**config.mk**
```make
export PLATFORM = asap7
export DESIGN_NAME = mbist_fail_logger
export DESIGN_NICKNAME = d
export VERILOG_FILES = /design/src/rtl/mbist_fail_logger.sv
export SDC_FILE = /design/constraint.sdc
export NUM_CORES = 1
export LEC_CHECK = 0
export ABC_AREA = 1
export BUFFER_PORTS_ARGS = -buffer_cell BUFx2_ASAP7_75t_R
export CAP_MARGIN = 20
export CORE_UTILIZATION = 58
export CORNER = TC
export DETAILED_ROUTE_END_ITERATION = 12
export HOLD_SLACK_MARGIN = 2.0
export PLACE_DENSITY = 0.8
export SKIP_CTS_REPAIR_TIMING = 1
export SYNTH_ARGS = -nofsm -noshare
export SYNTH_HDL_FRONTEND = slang
export SYNTH_SLANG_ARGS = --single-unit
```
**constraint.sdc**
```tcl
# times in ps, capacitances in fF
create_clock -name clk -period 350 [get_ports clk]
set_input_delay 52.5 -clock clk [delete_from_list [all_inputs] [get_ports clk]]
set_output_delay 52.5 -clock clk [all_outputs]
set_load 0.5 [all_outputs]
```
**src/rtl/mbist_fail_logger.sv**
```systemverilog
// mbist_fail_logger
//   Sits behind the MBIST 8-bit comparator. Each strobed compare (cmp_valid)
//   whose eq flag is low counts as a mismatch while the logger is ACTIVE.
//   For every mismatch it:
//   - bumps a saturating error counter;
//   - sets the sticky any_fail flag and captures the first failing address;
//   - pushes an (addr, expected, actual) record into a small FIFO.
//   The FIFO drains over a valid/ready port. A record that finds the FIFO full
//   (and no pop in the same cycle) is dropped and sets the sticky overflow flag.
//   Once test_done arrives the logger sits in DONE, where pass reports the
//   verdict.
//
// Optional build macro: MBIST_FAIL_STOP_EN
//   When defined, the first mismatch moves the FSM to DONE on the next cycle
//   and raises halt_req until the next start or reset. When undefined,
//   halt_req is tied low and logging runs until test_done.
//
// Ports
//   clk, rst_n               clock, synchronous active-low reset
//   start, test_done         control pulses from the MBIST controller
//   cmp_valid, eq            compare strobe and equal flag
//   addr, data_t, ramout     compared address, expected data, actual data
//   fail_valid, fail_ready   FIFO head handshake
//   fail_addr/exp/act        FIFO head record (zero while empty)
//   err_count                saturating mismatch count
//   first_fail_addr          address of the first mismatch
//   any_fail, overflow       sticky status flags
//   busy, done, pass         FSM status and final verdict
//   halt_req                 stop-on-fail request
module mbist_fail_logger #(
  parameter int ADDR_W = 8,
  parameter int DATA_W = 8,
  parameter int DEPTH  = 4,
  parameter int CNT_W  = 8
) (
  input  logic              clk,
  input  logic              rst_n,
  input  logic              start,
  input  logic              test_done,
  input  logic              cmp_valid,
  input  logic              eq,
  input  logic [ADDR_W-1:0] addr,
  input  logic [DATA_W-1:0] data_t,
  input  logic [DATA_W-1:0] ramout,
  output logic              fail_valid,
  input  logic              fail_ready,
  output logic [ADDR_W-1:0] fail_addr,
  output logic [DATA_W-1:0] fail_exp,
  output logic [DATA_W-1:0] fail_act,
  output logic [CNT_W-1:0]  err_count,
  output logic [ADDR_W-1:0] first_fail_addr,
  output logic              any_fail,
  output logic              overflow,
  output logic              busy,
  output logic              done,
  output logic              pass,
  output logic              halt_req
);

  localparam int PTR_W = $clog2(DEPTH);
  localparam logic [PTR_W:0] DEPTH_C = DEPTH[PTR_W:0];

  typedef enum logic [1:0] {
    S_IDLE   = 2'd0,
    S_ACTIVE = 2'd1,
    S_DONE   = 2'd2
  } state_t;

  state_t state_q, state_d;

  logic [CNT_W-1:0]  err_count_q, err_count_d;
  logic [ADDR_W-1:0] first_fail_q, first_fail_d;
  logic              any_fail_q, any_fail_d;
  logic              overflow_q, overflow_d;
  logic [PTR_W-1:0]  wr_ptr_q, wr_ptr_d;
  logic [PTR_W-1:0]  rd_ptr_q, rd_ptr_d;
  logic [PTR_W:0]    count_q, count_d;

  // Record storage is datapath only; it is never reset because the
  // occupancy counter decides what is valid.
  logic [ADDR_W-1:0] addr_mem_q [DEPTH];
  logic [DATA_W-1:0] exp_mem_q  [DEPTH];
  logic [DATA_W-1:0] act_mem_q  [DEPTH];

  logic mismatch;
  logic push;
  logic pop;

  assign mismatch   = (state_q == S_ACTIVE) && cmp_valid && !eq && !start;
  assign fail_valid = (count_q != '0);
  assign pop        = fail_valid && fail_ready;
  // A full FIFO still takes the record when its head leaves in the same cycle.
  assign push       = mismatch && ((count_q < DEPTH_C) || pop);

  // FSM next state
  always_comb begin
    state_d = state_q;
    unique case (state_q)
      S_IDLE: begin
        if (start) state_d = S_ACTIVE;
      end
      S_ACTIVE: begin
        if (start)          state_d = S_ACTIVE;
        else if (test_done) state_d = S_DONE;
`ifdef MBIST_FAIL_STOP_EN
        else if (mismatch)  state_d = S_DONE;
`endif
      end
      S_DONE: begin
        if (start) state_d = S_ACTIVE;
      end
      default: state_d = S_IDLE;
    endcase
  end

  // Counters, sticky flags and FIFO pointers
  always_comb begin
    err_count_d  = err_count_q;
    first_fail_d = first_fail_q;
    any_fail_d   = any_fail_q;
    overflow_d   = overflow_q;
    wr_ptr_d     = wr_ptr_q;
    rd_ptr_d     = rd_ptr_q;
    count_d      = count_q;
    if (start) begin
      err_count_d  = '0;
      first_fail_d = '0;
      any_fail_d   = 1'b0;
      overflow_d   = 1'b0;
      wr_ptr_d     = '0;
      rd_ptr_d     = '0;
      count_d      = '0;
    end else begin
      if (mismatch) begin
        if (err_count_q != '1) err_count_d = err_count_q + 1'b1;
        any_fail_d = 1'b1;
        if (!any_fail_q) first_fail_d = addr;
        if (!push) overflow_d = 1'b1;
      end
      if (push) wr_ptr_d = wr_ptr_q + 1'b1;
      if (pop)  rd_ptr_d = rd_ptr_q + 1'b1;
      unique case ({push, pop})
        2'b10:   count_d = count_q + 1'b1;
        2'b01:   count_d = count_q - 1'b1;
        default: count_d = count_q;
      endcase
    end
  end

  always_ff @(posedge clk) begin
    if (!rst_n) begin
      state_q      <= S_IDLE;
      err_count_q  <= '0;
      first_fail_q <= '0;
      any_fail_q   <= 1'b0;
      overflow_q   <= 1'b0;
      wr_ptr_q     <= '0;
      rd_ptr_q     <= '0;
      count_q      <= '0;
    end else begin
      state_q      <= state_d;
      err_count_q  <= err_count_d;
      first_fail_q <= first_fail_d;
      any_fail_q   <= any_fail_d;
      overflow_q   <= overflow_d;
      wr_ptr_q     <= wr_ptr_d;
      rd_ptr_q     <= rd_ptr_d;
      count_q      <= count_d;
    end
  end

  always_ff @(posedge clk) begin
    if (push) begin
      addr_mem_q[wr_ptr_q] <= addr;
      exp_mem_q[wr_ptr_q]  <= data_t;
      act_mem_q[wr_ptr_q]  <= ramout;
    end
  end

`ifdef MBIST_FAIL_STOP_EN
  logic halt_q, halt_d;

  always_comb begin
    halt_d = halt_q;
    if (start)         halt_d = 1'b0;
    else if (mismatch) halt_d = 1'b1;
  end

  always_ff @(posedge clk) begin
    if (!rst_n) halt_q <= 1'b0;
    else        halt_q <= halt_d;
  end

  assign halt_req = halt_q;
`else
  assign halt_req = 1'b0;
`endif

  // Head fields are masked while empty so stale storage never leaks out.
  assign fail_addr       = fail_valid ? addr_mem_q[rd_ptr_q] : '0;
  assign fail_exp        = fail_valid ? exp_mem_q[rd_ptr_q]  : '0;
  assign fail_act        = fail_valid ? act_mem_q[rd_ptr_q]  : '0;
  assign err_count       = err_count_q;
  assign first_fail_addr = first_fail_q;
  assign any_fail        = any_fail_q;
  assign overflow        = overflow_q;
  assign busy            = (state_q == S_ACTIVE);
  assign done            = (state_q == S_DONE);
  assign pass            = (state_q == S_DONE) && !any_fail_q;

endmodule

```
Word-level counts from Yosys, hierarchy flattened
Memories as Yosys holds them, arrays and structs flattened. A register that Yosys moved wholly into a read port is not among the register bits.
Index checks and enable logic that the tools add are counted.
- $add $sub $neg: 5
- order comparisons: 1
- eq/ne operators: 7
- multiplexer cells: 16
- bitwise logic cells: 3
- reduce and logical (&&, ||, !) cells: 19
- operators by type and width (operator ; count):
    2-to-1 mux 8 bit ; 3
    2-to-1 mux 2 bit ; 9
    adder 8 x 1 -> 8 bit (second input constant) ; 1
    inequality test 8 bit (second input constant) ; 1
    AND reduction 2 bit ; 4
    logical AND 1 bit ; 6
    case mux 3 bit (2 select lines) ; 1
    adder 2 x 1 -> 2 bit (second input constant) ; 2
    equality test 2 x 1 -> 1 bit (second input constant) ; 2
    equality test 2 bit (second input constant) ; 2
    case mux 2 bit (2 select lines) ; 1
    OR reduction 2 bit ; 2
    adder 3 x 1 -> 3 bit (second input constant) ; 1
    zero test 1 bit ; 3
    less-than comparator 3 bit (second input constant) ; 1
    inequality test 3 bit (second input constant) ; 1
    NOT 1 bit ; 3
    nonzero test 3 bit ; 1
    subtractor 3 x 1 -> 3 bit (second input constant) ; 1
    zero test 2 bit ; 1
    2-to-1 mux 1 bit ; 2
    inequality test 2 x 1 -> 1 bit (second input constant) ; 1
    nonzero test 2 bit ; 1
    logical OR 1 bit ; 1
- register bits: 27
- memory bits (writable): 96
- output and inout port bits: 47
- logic and storage cells: 62
- memories: 3
- memory list (name ; depth ; width ; rd ports ; clocked after memory_dff ; wr ports ; line ; source):
    act_mem_q ; 4 ; 8 ; 1 ; 1 ; 1 ; 83 ; logic [DATA_W-1:0] act_mem_q [DEPTH];
    addr_mem_q ; 4 ; 8 ; 1 ; 1 ; 1 ; 81 ; logic [ADDR_W-1:0] addr_mem_q [DEPTH];
    exp_mem_q ; 4 ; 8 ; 1 ; 1 ; 1 ; 82 ; logic [DATA_W-1:0] exp_mem_q [DEPTH];

Depth between registers and ports, before layout
Gate-level depths: netlist of the first run.
- depth after elaboration: 7
- depth in mapped cells: 8
- depth with buffers taken out: 8

Worst setup path before layout of the first run
Ideal clock, no wire load.
- path type: reg-to-output
- from: reg count_q[0]
- to: out fail_addr[2]
- arrival time: 207.8 ps
- slack: 89.7 ps
- stages on the path, launching flop included: 5
- buffers on the path: 1
- path through: DFFHQNx1 -> NAND2x1 -> NOR2x1 -> BUFx2 -> AOI21x1
- longest elaborated chain between the ends: 2
- ends and longest elaborated chain (what ; line ; source):
    from (decl) ; 77 ; logic [PTR_W:0] count_q, count_d;
    from (signal assigned) ; 168 ; count_q <= count_d;
    nonzero test 3 bit ; 90 ; assign fail_valid = (count_q != '0);
    2-to-1 mux 8 bit ; 200 ; assign fail_addr = fail_valid ? addr_mem_q[rd_ptr_q] : '0;
    to (decl) ; 47 ; output logic [ADDR_W-1:0] fail_addr,
Every way passes these cells.

Final worst setup path of the first run
- from: reg count_q[0]
- to: out fail_addr[6]
The elaborated chain is that of the path after synthesis.

==> flow_summary.ini, run 1 <==
[run_status]
status = finished, final reports clean

[global_route]
grt-ovfl-total = 0
grt_use_m3_pct = 22.2
grt_max_degree = 65
gr-usage-m2_pct = 22.0
grt_pass1_wl_microns = 2900
grtUsagem4_pct = 3.88
busiest_layer = M3
grt_usage_pct = 10.6
grt_pass1_vias = 6138

[floorplanning]
chipHeight_microns = 14.8
fp-row-count = 47
die_w_microns = 14.8
core-area_sq_um = 162
die_area_sq_um = 218
io_pins = 78
initial_core_util_pct = 58.6

[worst_hold_path]
holdPathStages = 3
min-delay-start = data_t[5]
hold_class = in -> reg
hold_end = exp_mem_q[1][5]

[timing]
worst_pin_slew_ps = 154
max_slew_margin_pct = 51.8
setup_ws_ps = 9.74
timing.fmax_ghz = 2.94
post-route-period-util_pct = 97.2
fin_worst_skew_ps = 10.1
setup_viol = 0
layout_min_cycle_time_ps = 340
hold_viol = 0
final_max_slew_viol_count = 0

[setup_path]
arrival_ps = 288
crit_path_max_fanout = 9
r2r-start = state_q[1]
cp.required_ps = 298
rrSetupSlack_ps = 41
crit_type = reg -> out
start_kind = register
end_kind = primary output
r2r-end = exp_mem_q[1][6]
r2r_cells = 6

[clocking]
clkSlewWorstSetupHoldPaths_ps = 14
cts_tree = built
cts_root_buffer = BUFx4
max-clock-path-buffers = 2
cts_num_sinks = 125
clk_latency_ps = 87
cts-htree-levels = 4
cts_buffers = 17

[yosys]
yosysSeqAreaShare_pct = 38.5
synthFlopType = DFFHQNx1
ys_ff_latch = 125
async_flop_share_pct = 0
syn_nets = 707
synth.distinct_cells = 29
yosysWarnings = 1
syn_area_sq_um = 94.8
syn_avg_cell_area_sq_um = 0.140
synth_cells = 676

[routing]
drtAntennaViolNets = 0
routed_wl_microns = 1800
routed_via_density = 7.25
drt_iter0_markers = 141
vias = 6232
wl_per_cell_microns = 2.09
drc = 0
drt-pass1-iter-count = 4

[layout]
final_common_cell = DFFHQNx1
fin_util_pct = 66.2
syn2layout_area_growth_pct = 13.0
mostFrequentLayoutCells = 125 x DFFHQNx1, 117 x AOI21x1, 116 x AO21x1
instances_no_fill = 860
design_area_sq_um = 107
drive_gt1_share_pct = 25.2
n_antenna_cell = 0
finalNetCount = 784
num-fill-cells = 815

[pwr]
powerDensity_nw_per_um2 = 9800
leakage_nw = 96.5
fin_total_pwr_w = 0.00105
peakVddDrop_v = 0.00370

[placement]
place.port_buffers = 76
dpl_worst_slack_ps = 57.6
dp_cells = 798
place_hpwl_microns = 1200
routabilityCongestion = 0.549
placed_area_sq_um = 99.1

[job]
max-cap-violations = 0
## registers in the layout, summed over array words and instances (netlist names), named ones only
signal,count
act_mem_q,32
addr_mem_q,32
any_fail,1
count_q,3
err_count,8
exp_mem_q,32
first_fail_addr,8
overflow,1
rd_ptr_q,2
state_q,2
wr_ptr_q,2
## kinds of logic after synthesis
| logic type | Yosys count | share of synthesized area (%) |
|---|---|---|
| xor+xnor | 4 | 0.677 |
| flops | 125 | 38.5 |
| compound gates | 255 | 28.2 |
| other cells | 1 | 0.0462 |
| simple gates | 177 | 24.0 |
| buf+inv | 114 | 8.60 |
## Yosys cell counts (2+ instances only)
cell type    n  area share (%)
AND3x1       3            0.28
AO21x1     116              11
AOI211x1     8             1.5
AOI21x1    117              14
BUFx12f      3            0.83
BUFx2       43             3.3
BUFx3       16             1.5
BUFx4f       2            0.25
BUFx6f       3            0.46
DFFHQNx1   125              38
INVx1       42             1.9
INVx2        3            0.18
INVx3        2            0.15
NAND2x1     30             2.8
NAND2x2      6            0.92
NAND3x1      4            0.68
NOR2x1      25             2.3
NOR2x2       4            0.62
NOR3x1      82              14
OA211x2      2            0.25
OA21x2       7            0.75
OAI21x1      5            0.62
OR3x1       19             1.8
XOR2x2       4            0.68
## worst max-delay path by stage
stage                     slack, ps               to  cells past startpoint       start
final                            10     fail_addr[6]                      5  count_q[0]
after global routing           -0.4     fail_addr[6]                      5  count_q[1]
after CTS                       -33      fail_act[7]                      5  count_q[0]
after detailed placement         58  act_mem_q[1][6]                      7   cmp_valid
after global placement           62  act_mem_q[1][6]                      7   cmp_valid
after floorplan                  90     fail_addr[2]                      4  count_q[0]
## power breakdown
part	leakage [nW]	switching [W]	internal, W
clock	7.54	0.000165	0.000293
sequential	27.2	0.0000201	0.000466
combinational	61.7	0.0000514	0.0000526
## per-stage QoR
step | hold WS (ps) | TNS, ps
floorplan | 50.7 | 0
global placement | 51.8 | 0
detailed placement | 52.3 | 0
CTS | -3.92 | -721
global route | 2.59 | -0.437
finish | 6.58 | 0
## worst max-delay path, cell delays in order (launching register included)
cell and delay, ps:
DFFHQNx1 66, NAND2x2 32, NOR2x2 27, BUFx4f 34, AOI21x1 19, BUFx2 21
## per-layer routing
metal	wire, microns	share of wire [%]
M5	51	2.8
M4	160	8.9
M3	950	53
M2	638	35
M7	0	0
M6	0	0
## layout make-up
| type | instances | area (sq um) | area share (%) |
|---|---|---|---|
| timing repair buffer | 125 | 10.1 | 9.43 |
| tie | 1 | 0.0437 | 0.0409 |
| inverter | 47 | 2.19 | 2.04 |
| clock inverter | 2 | 0.146 | 0.136 |
| sequential | 125 | 36.5 | 34.1 |
| tap | 94 | 2.74 | 2.56 |
| multi-input combinational | 436 | 50.2 | 46.9 |
| clock buffer | 30 | 5.15 | 4.81 |
(Power assumes the default switching activity.)
==> inputs of run 2 (changes only) <==
--- a/config.mk
+++ b/config.mk
@@ -8,11 +8,12 @@
 export ABC_AREA = 1
 export BUFFER_PORTS_ARGS = -buffer_cell BUFx2_ASAP7_75t_R
 export CAP_MARGIN = 20
+export CORE_ASPECT_RATIO = 0.6
 export CORE_UTILIZATION = 58
 export CORNER = TC
 export DETAILED_ROUTE_END_ITERATION = 12
 export HOLD_SLACK_MARGIN = 2.0
-export PLACE_DENSITY = 0.8
+export PLACE_DENSITY = 0.82
 export SKIP_CTS_REPAIR_TIMING = 1
 export SYNTH_ARGS = -nofsm -noshare
 export SYNTH_HDL_FRONTEND = slang
==> flow_summary.ini, run 2 (synthesis results as in run 1) <==
[floorplanning]
fp-row-count = 36
initial_core_util_pct = 59.2
io_pins = 78
chipHeight_microns = 11.9
die_w_microns = 18.5
core-area_sq_um = 160
die_area_sq_um = 220

[global_route]
grt_usage_pct = 10.5
grt-ovfl-total = 0
grt_max_degree = 52
grt_pass1_wl_microns = 2960
grt_pass1_vias = 5989

[layout]
syn2layout_area_growth_pct = 12.2
num-fill-cells = 757
n_antenna_cell = 0
top_regs = act_mem_q: 32 flops, addr_mem_q: 32 flops, exp_mem_q: 32 flops
sequential_cell_area_sq_um = 36.5
finalNetCount = 778
final_common_cell = DFFHQNx1
multi_input_area_sq_um = 50.2
drive_gt1_share_pct = 24.6
mostFrequentLayoutCells = 124 x DFFHQNx1, 117 x AOI21x1, 116 x AO21x1

[timing]
setup_viol = 0
post-route-period-util_pct = 97.9
fin_worst_skew_ps = 5.78
max_slew_margin_pct = 45.3
setup_ws_ps = 7.21
layout_min_cycle_time_ps = 343
tns_ps = 0
timing.fmax_ghz = 2.92
final_max_slew_viol_count = 0
hold_viol = 0
worst_pin_slew_ps = 175
rsz0062_at_grt = yes

[setup_path]
crit_slowest_cell = DFFHQNx1
critPathMaxStageDelay_ps = 58
cpMostUsedCell = AO21x1
r2r-start = state_q[1]
crit_family = compound AO/OA/AOI/OAI gates
start_kind = register
arrival_ps = 290
worstPathCellList = INVx2 > AO21x1 > AO21x1 > AOI21x1 > BUFx2
r2r-end = act_mem_q[2][0]
crit_type = reg -> out
rrSetupSlack_ps = 36
end_kind = primary output
r2r_cells = 6
crit_path_max_fanout = 24
cp_num_buf_inv = 2
cp.required_ps = 298

[pwr]
powerDensity_nw_per_um2 = 10300
peakVddDrop_v = 0.00560
leakage_nw = 96.3

[clocking]
max-clock-path-buffers = 2
cts_tree = built
clkSlewWorstSetupHoldPaths_ps = 15
clk_latency_ps = 84
cts_num_sinks = 125
cts-htree-levels = 4
cts_buffers = 17
cts_root_buffer = BUFx4

[worst_hold_path]
holdPathStages = 3
hold_class = in -> reg
min-delay-start = ramout[2]
hold_end = act_mem_q[0][2]

[placement]
place.port_buffers = 76
place_hpwl_microns = 1250
dpl_worst_slack_ps = 48.8
routabilityCongestion = 0.555

[routing]
routed_wl_microns = 1850
drt-pass1-iter-count = 4
drc = 0
routed_via_density = 7.65
drtAntennaViolNets = 0
vias = 6365
drt_iter0_markers = 134
wl_per_cell_microns = 2.23

[job]
max-cap-violations = 0

[run_status]
status = finished, final reports clean
[run 2: cell count changes in the layout (fill, tap and decap cells not counted), sizes merged]
| cell | change |
|---|---|
| INV | +6 |
| BUF | -12 |
[run 2: metal layers]
layer	GRT usage (%)	part of all wire [%]	wire, microns	up-vias
M7	0	0	0	-
M5	3.05	2.8	52	0
M2	24.7	38	697	3447
M1	-	-	-	2438
M3	20.9	48	891	416
M4	2.72	11	212	64
M6	0	0	0	0
[run 2: how the worst max path moves through the flow]
stage	start	end	cells past startpoint
5_1_grt	register	fail_addr[6]	5
4_1_cts	register	fail_addr[6]	5
3_3_place_gp	cmp_valid	exp_mem_q[2][3]	7
2_1_floorplan	count_q[0]	fail_addr[2]	4
6_report	register	fail_addr[6]	5
3_5_place_dp	wr_ptr_q[1]	addr_mem_q[2][4]	4
[run 2: where the power goes]
part           switching [W]  internal (W)  total, W  leakage [nW]
clock               0.000191      0.000313  0.000504          8.54
sequential         0.0000201      0.000466  0.000486          27.3
combinational      0.0000518     0.0000519  0.000104          60.4
total               0.000263      0.000830   0.00109          96.3
[run 2: area by class of cell]
cell class | count | area share, %
Multi-Input combinational cell | 436 | 47.2
Tie cell | 1 | 0.0411
Clock inverter | 8 | 0.727
Clock buffer | 24 | 4.74
Tap cell | 72 | 1.97
Timing Repair Buffer | 119 | 8.97
Sequential cell | 125 | 34.3
Inverter | 47 | 2.06
[run 2: stage by stage]
stage | util (%) | hold WS (ps) | instances | area (sq um) | total power (W)
after global routing | 66.4 | 2.15 | 832 | 106 | 0.00112
after detailed placement | 61.5 | 52.5 | 776 | 98.5 | 0.000598
after global placement | 61.5 | 51.8 | 776 | 98.5 | 0.000595
after floorplan | - | 50.7 | 676 | 94.8 | 0.000582
after CTS | 65.2 | -3.33 | 808 | 104 | 0.00109
final | 66.4 | 3.75 | 832 | 106 | 0.00109
[run 2: tightest hold or removal path: cells and delay by family]
| family | cells | cell delay [ps] |
|---|---|---|
| AO/OA/AOI/OAI | 1 | 9 |
| AND/OR/NAND/NOR | 1 | 15 |
| buffers and inverters | 1 | 22 |
==> inputs of run 3 (changes only) <==
--- a/config.mk
+++ b/config.mk
@@ -13,7 +13,7 @@
 export CORNER = TC
 export DETAILED_ROUTE_END_ITERATION = 12
 export HOLD_SLACK_MARGIN = 2.0
-export PLACE_DENSITY = 0.82
+export PLACE_DENSITY = 0.91
 export SKIP_CTS_REPAIR_TIMING = 1
 export SYNTH_ARGS = -nofsm -noshare
 export SYNTH_HDL_FRONTEND = slang
==> flow_summary.ini, run 3 (synthesis results as in run 1) <==
[timing]
final_max_slew_viol_count = 0
hold_viol = 0
layout_min_cycle_time_ps = 349
post-route-period-util_pct = 99.7
worst_pin_slew_ps = 138
fin_worst_skew_ps = 4.63
max_slew_margin_pct = 57.0
timing.fmax_ghz = 2.87
setup_viol = 0
rsz0062_at_grt = yes
tns_ps = 0

[layout]
top_regs = act_mem_q: 32 flops, addr_mem_q: 32 flops, exp_mem_q: 32 flops
mostFrequentLayoutCells = 125 x DFFHQNx1, 117 x AOI21x1, 116 x AO21x1
n_antenna_cell = 0
drive_gt1_share_pct = 25.2
syn2layout_area_growth_pct = 13.8
finalNetCount = 788
design_area_sq_um = 108
final_common_cell = DFFHQNx1

[routing]
drt_iter0_markers = 154
routed_via_density = 7.66
drc = 0
wl_m2_microns = 725
routed_wl_microns = 1910
drtAntennaViolNets = 0
wl_per_cell_microns = 2.27
top_layer = M5
drt-pass1-iter-count = 4
vias = 6446
wl_m4_microns = 241
wl_m3_microns = 897

[global_route]
grt_pass1_vias = 5922
grt_pass1_wl_microns = 2960
grt_usage_pct = 10.6
grt-ovfl-total = 0
grt_max_degree = 58

[setup_path]
end_kind = primary output
cp.required_ps = 298
cp_num_buf_inv = 2
crit_slowest_cell = DFFHQNx1
cpMostUsedCell = AO21x1
worstPathCellList = BUFx10 > AO21x1 > AO21x1 > AOI21x1 > BUFx2
start_kind = register
crit_type = reg -> out
crit_family = compound AO/OA/AOI/OAI gates
arrival_ps = 296
critPathMaxStageDelay_ps = 66
crit_path_max_fanout = 48

[floorplanning]
die_w_microns = 18.5
initial_core_util_pct = 59.2
core-area_sq_um = 160
chipHeight_microns = 11.9
fp-row-count = 36
die_area_sq_um = 220
io_pins = 78

[clocking]
cts_num_sinks = 125
cts-htree-levels = 4
clkSlewWorstSetupHoldPaths_ps = 16
cts_tree = built
cts_root_buffer = BUFx4
max-clock-path-buffers = 2
cts_buffers = 17
clk_latency_ps = 83

[worst_hold_path]
hold_class = in -> reg

[pwr]
leakage_nw = 100
powerDensity_nw_per_um2 = 10200
peakVddDrop_v = 0.00538

[run_status]
status = finished, final reports clean

[placement]
place.port_buffers = 76
placed_area_sq_um = 98.7
place_hpwl_microns = 1270
routabilityCongestion = 0.565

[job]
max-cap-violations = 0
run 3: path summary, 6_finish.rpt:
check	startpoint	to	slack, ps	cells past startpoint
setup / recovery	register	fail_addr[5]	1	5
hold / removal	ramout[2]	act_mem_q[1][2]	6	3
setup reg to reg	state_q[1]	act_mem_q[3][1]	17	7
hold reg to reg	act_mem_q[3][3]	act_mem_q[3][3]	52	1
run 3: per-stage QoR:
stage          total power, W  worst slack [ps]  util (%)  hold slack (ps)  std cells
4_1_cts               0.00110             -31.1      65.3            -3.88        807
2_1_floorplan        0.000582              89.7         -             50.7        676
3_5_place_dp         0.000599              30.9      61.6             52.5        776
3_3_place_gp         0.000595              40.1      61.6             51.9        776
6_report              0.00110              1.14      67.3             5.56        841
5_1_grt               0.00112             -8.72      67.3             2.78        841
run 3: cell type report:
cell class / instances / area [sq um]
sequential: 125 / 36.5
multi-input combinational: 436 / 50.2
clock buffer: 22 / 5.09
inverter: 47 / 2.20
timing repair inverter: 1 / 0.0437
tap: 72 / 2.10
tie: 1 / 0.0437
timing repair buffer: 128 / 10.9
fill: 691 / 52.3
clock inverter: 9 / 0.802
run 3: power by group:
part           internal, W  total [W]  leakage (nW)  switching, W
registers         0.000466   0.000486          27.2     0.0000204
clock network     0.000321   0.000511          8.74      0.000189
logic            0.0000526   0.000105          64.4     0.0000524
total             0.000840    0.00110           100      0.000262
run 3: routing by layer:
| layer | GRT usage (%) | vias up |
|---|---|---|
| M7 | 0 | - |
| M6 | 0 | 0 |
| M5 | 2.13 | 0 |
| M4 | 4.46 | 56 |
| M3 | 20.0 | 457 |
| M2 | 25.2 | 3476 |
| M1 | - | 2457 |
run 3: tightest hold or removal path: stages:
cell and delay [ps]:
BUFx2 24, NOR3x1 16, AOI21x1 9
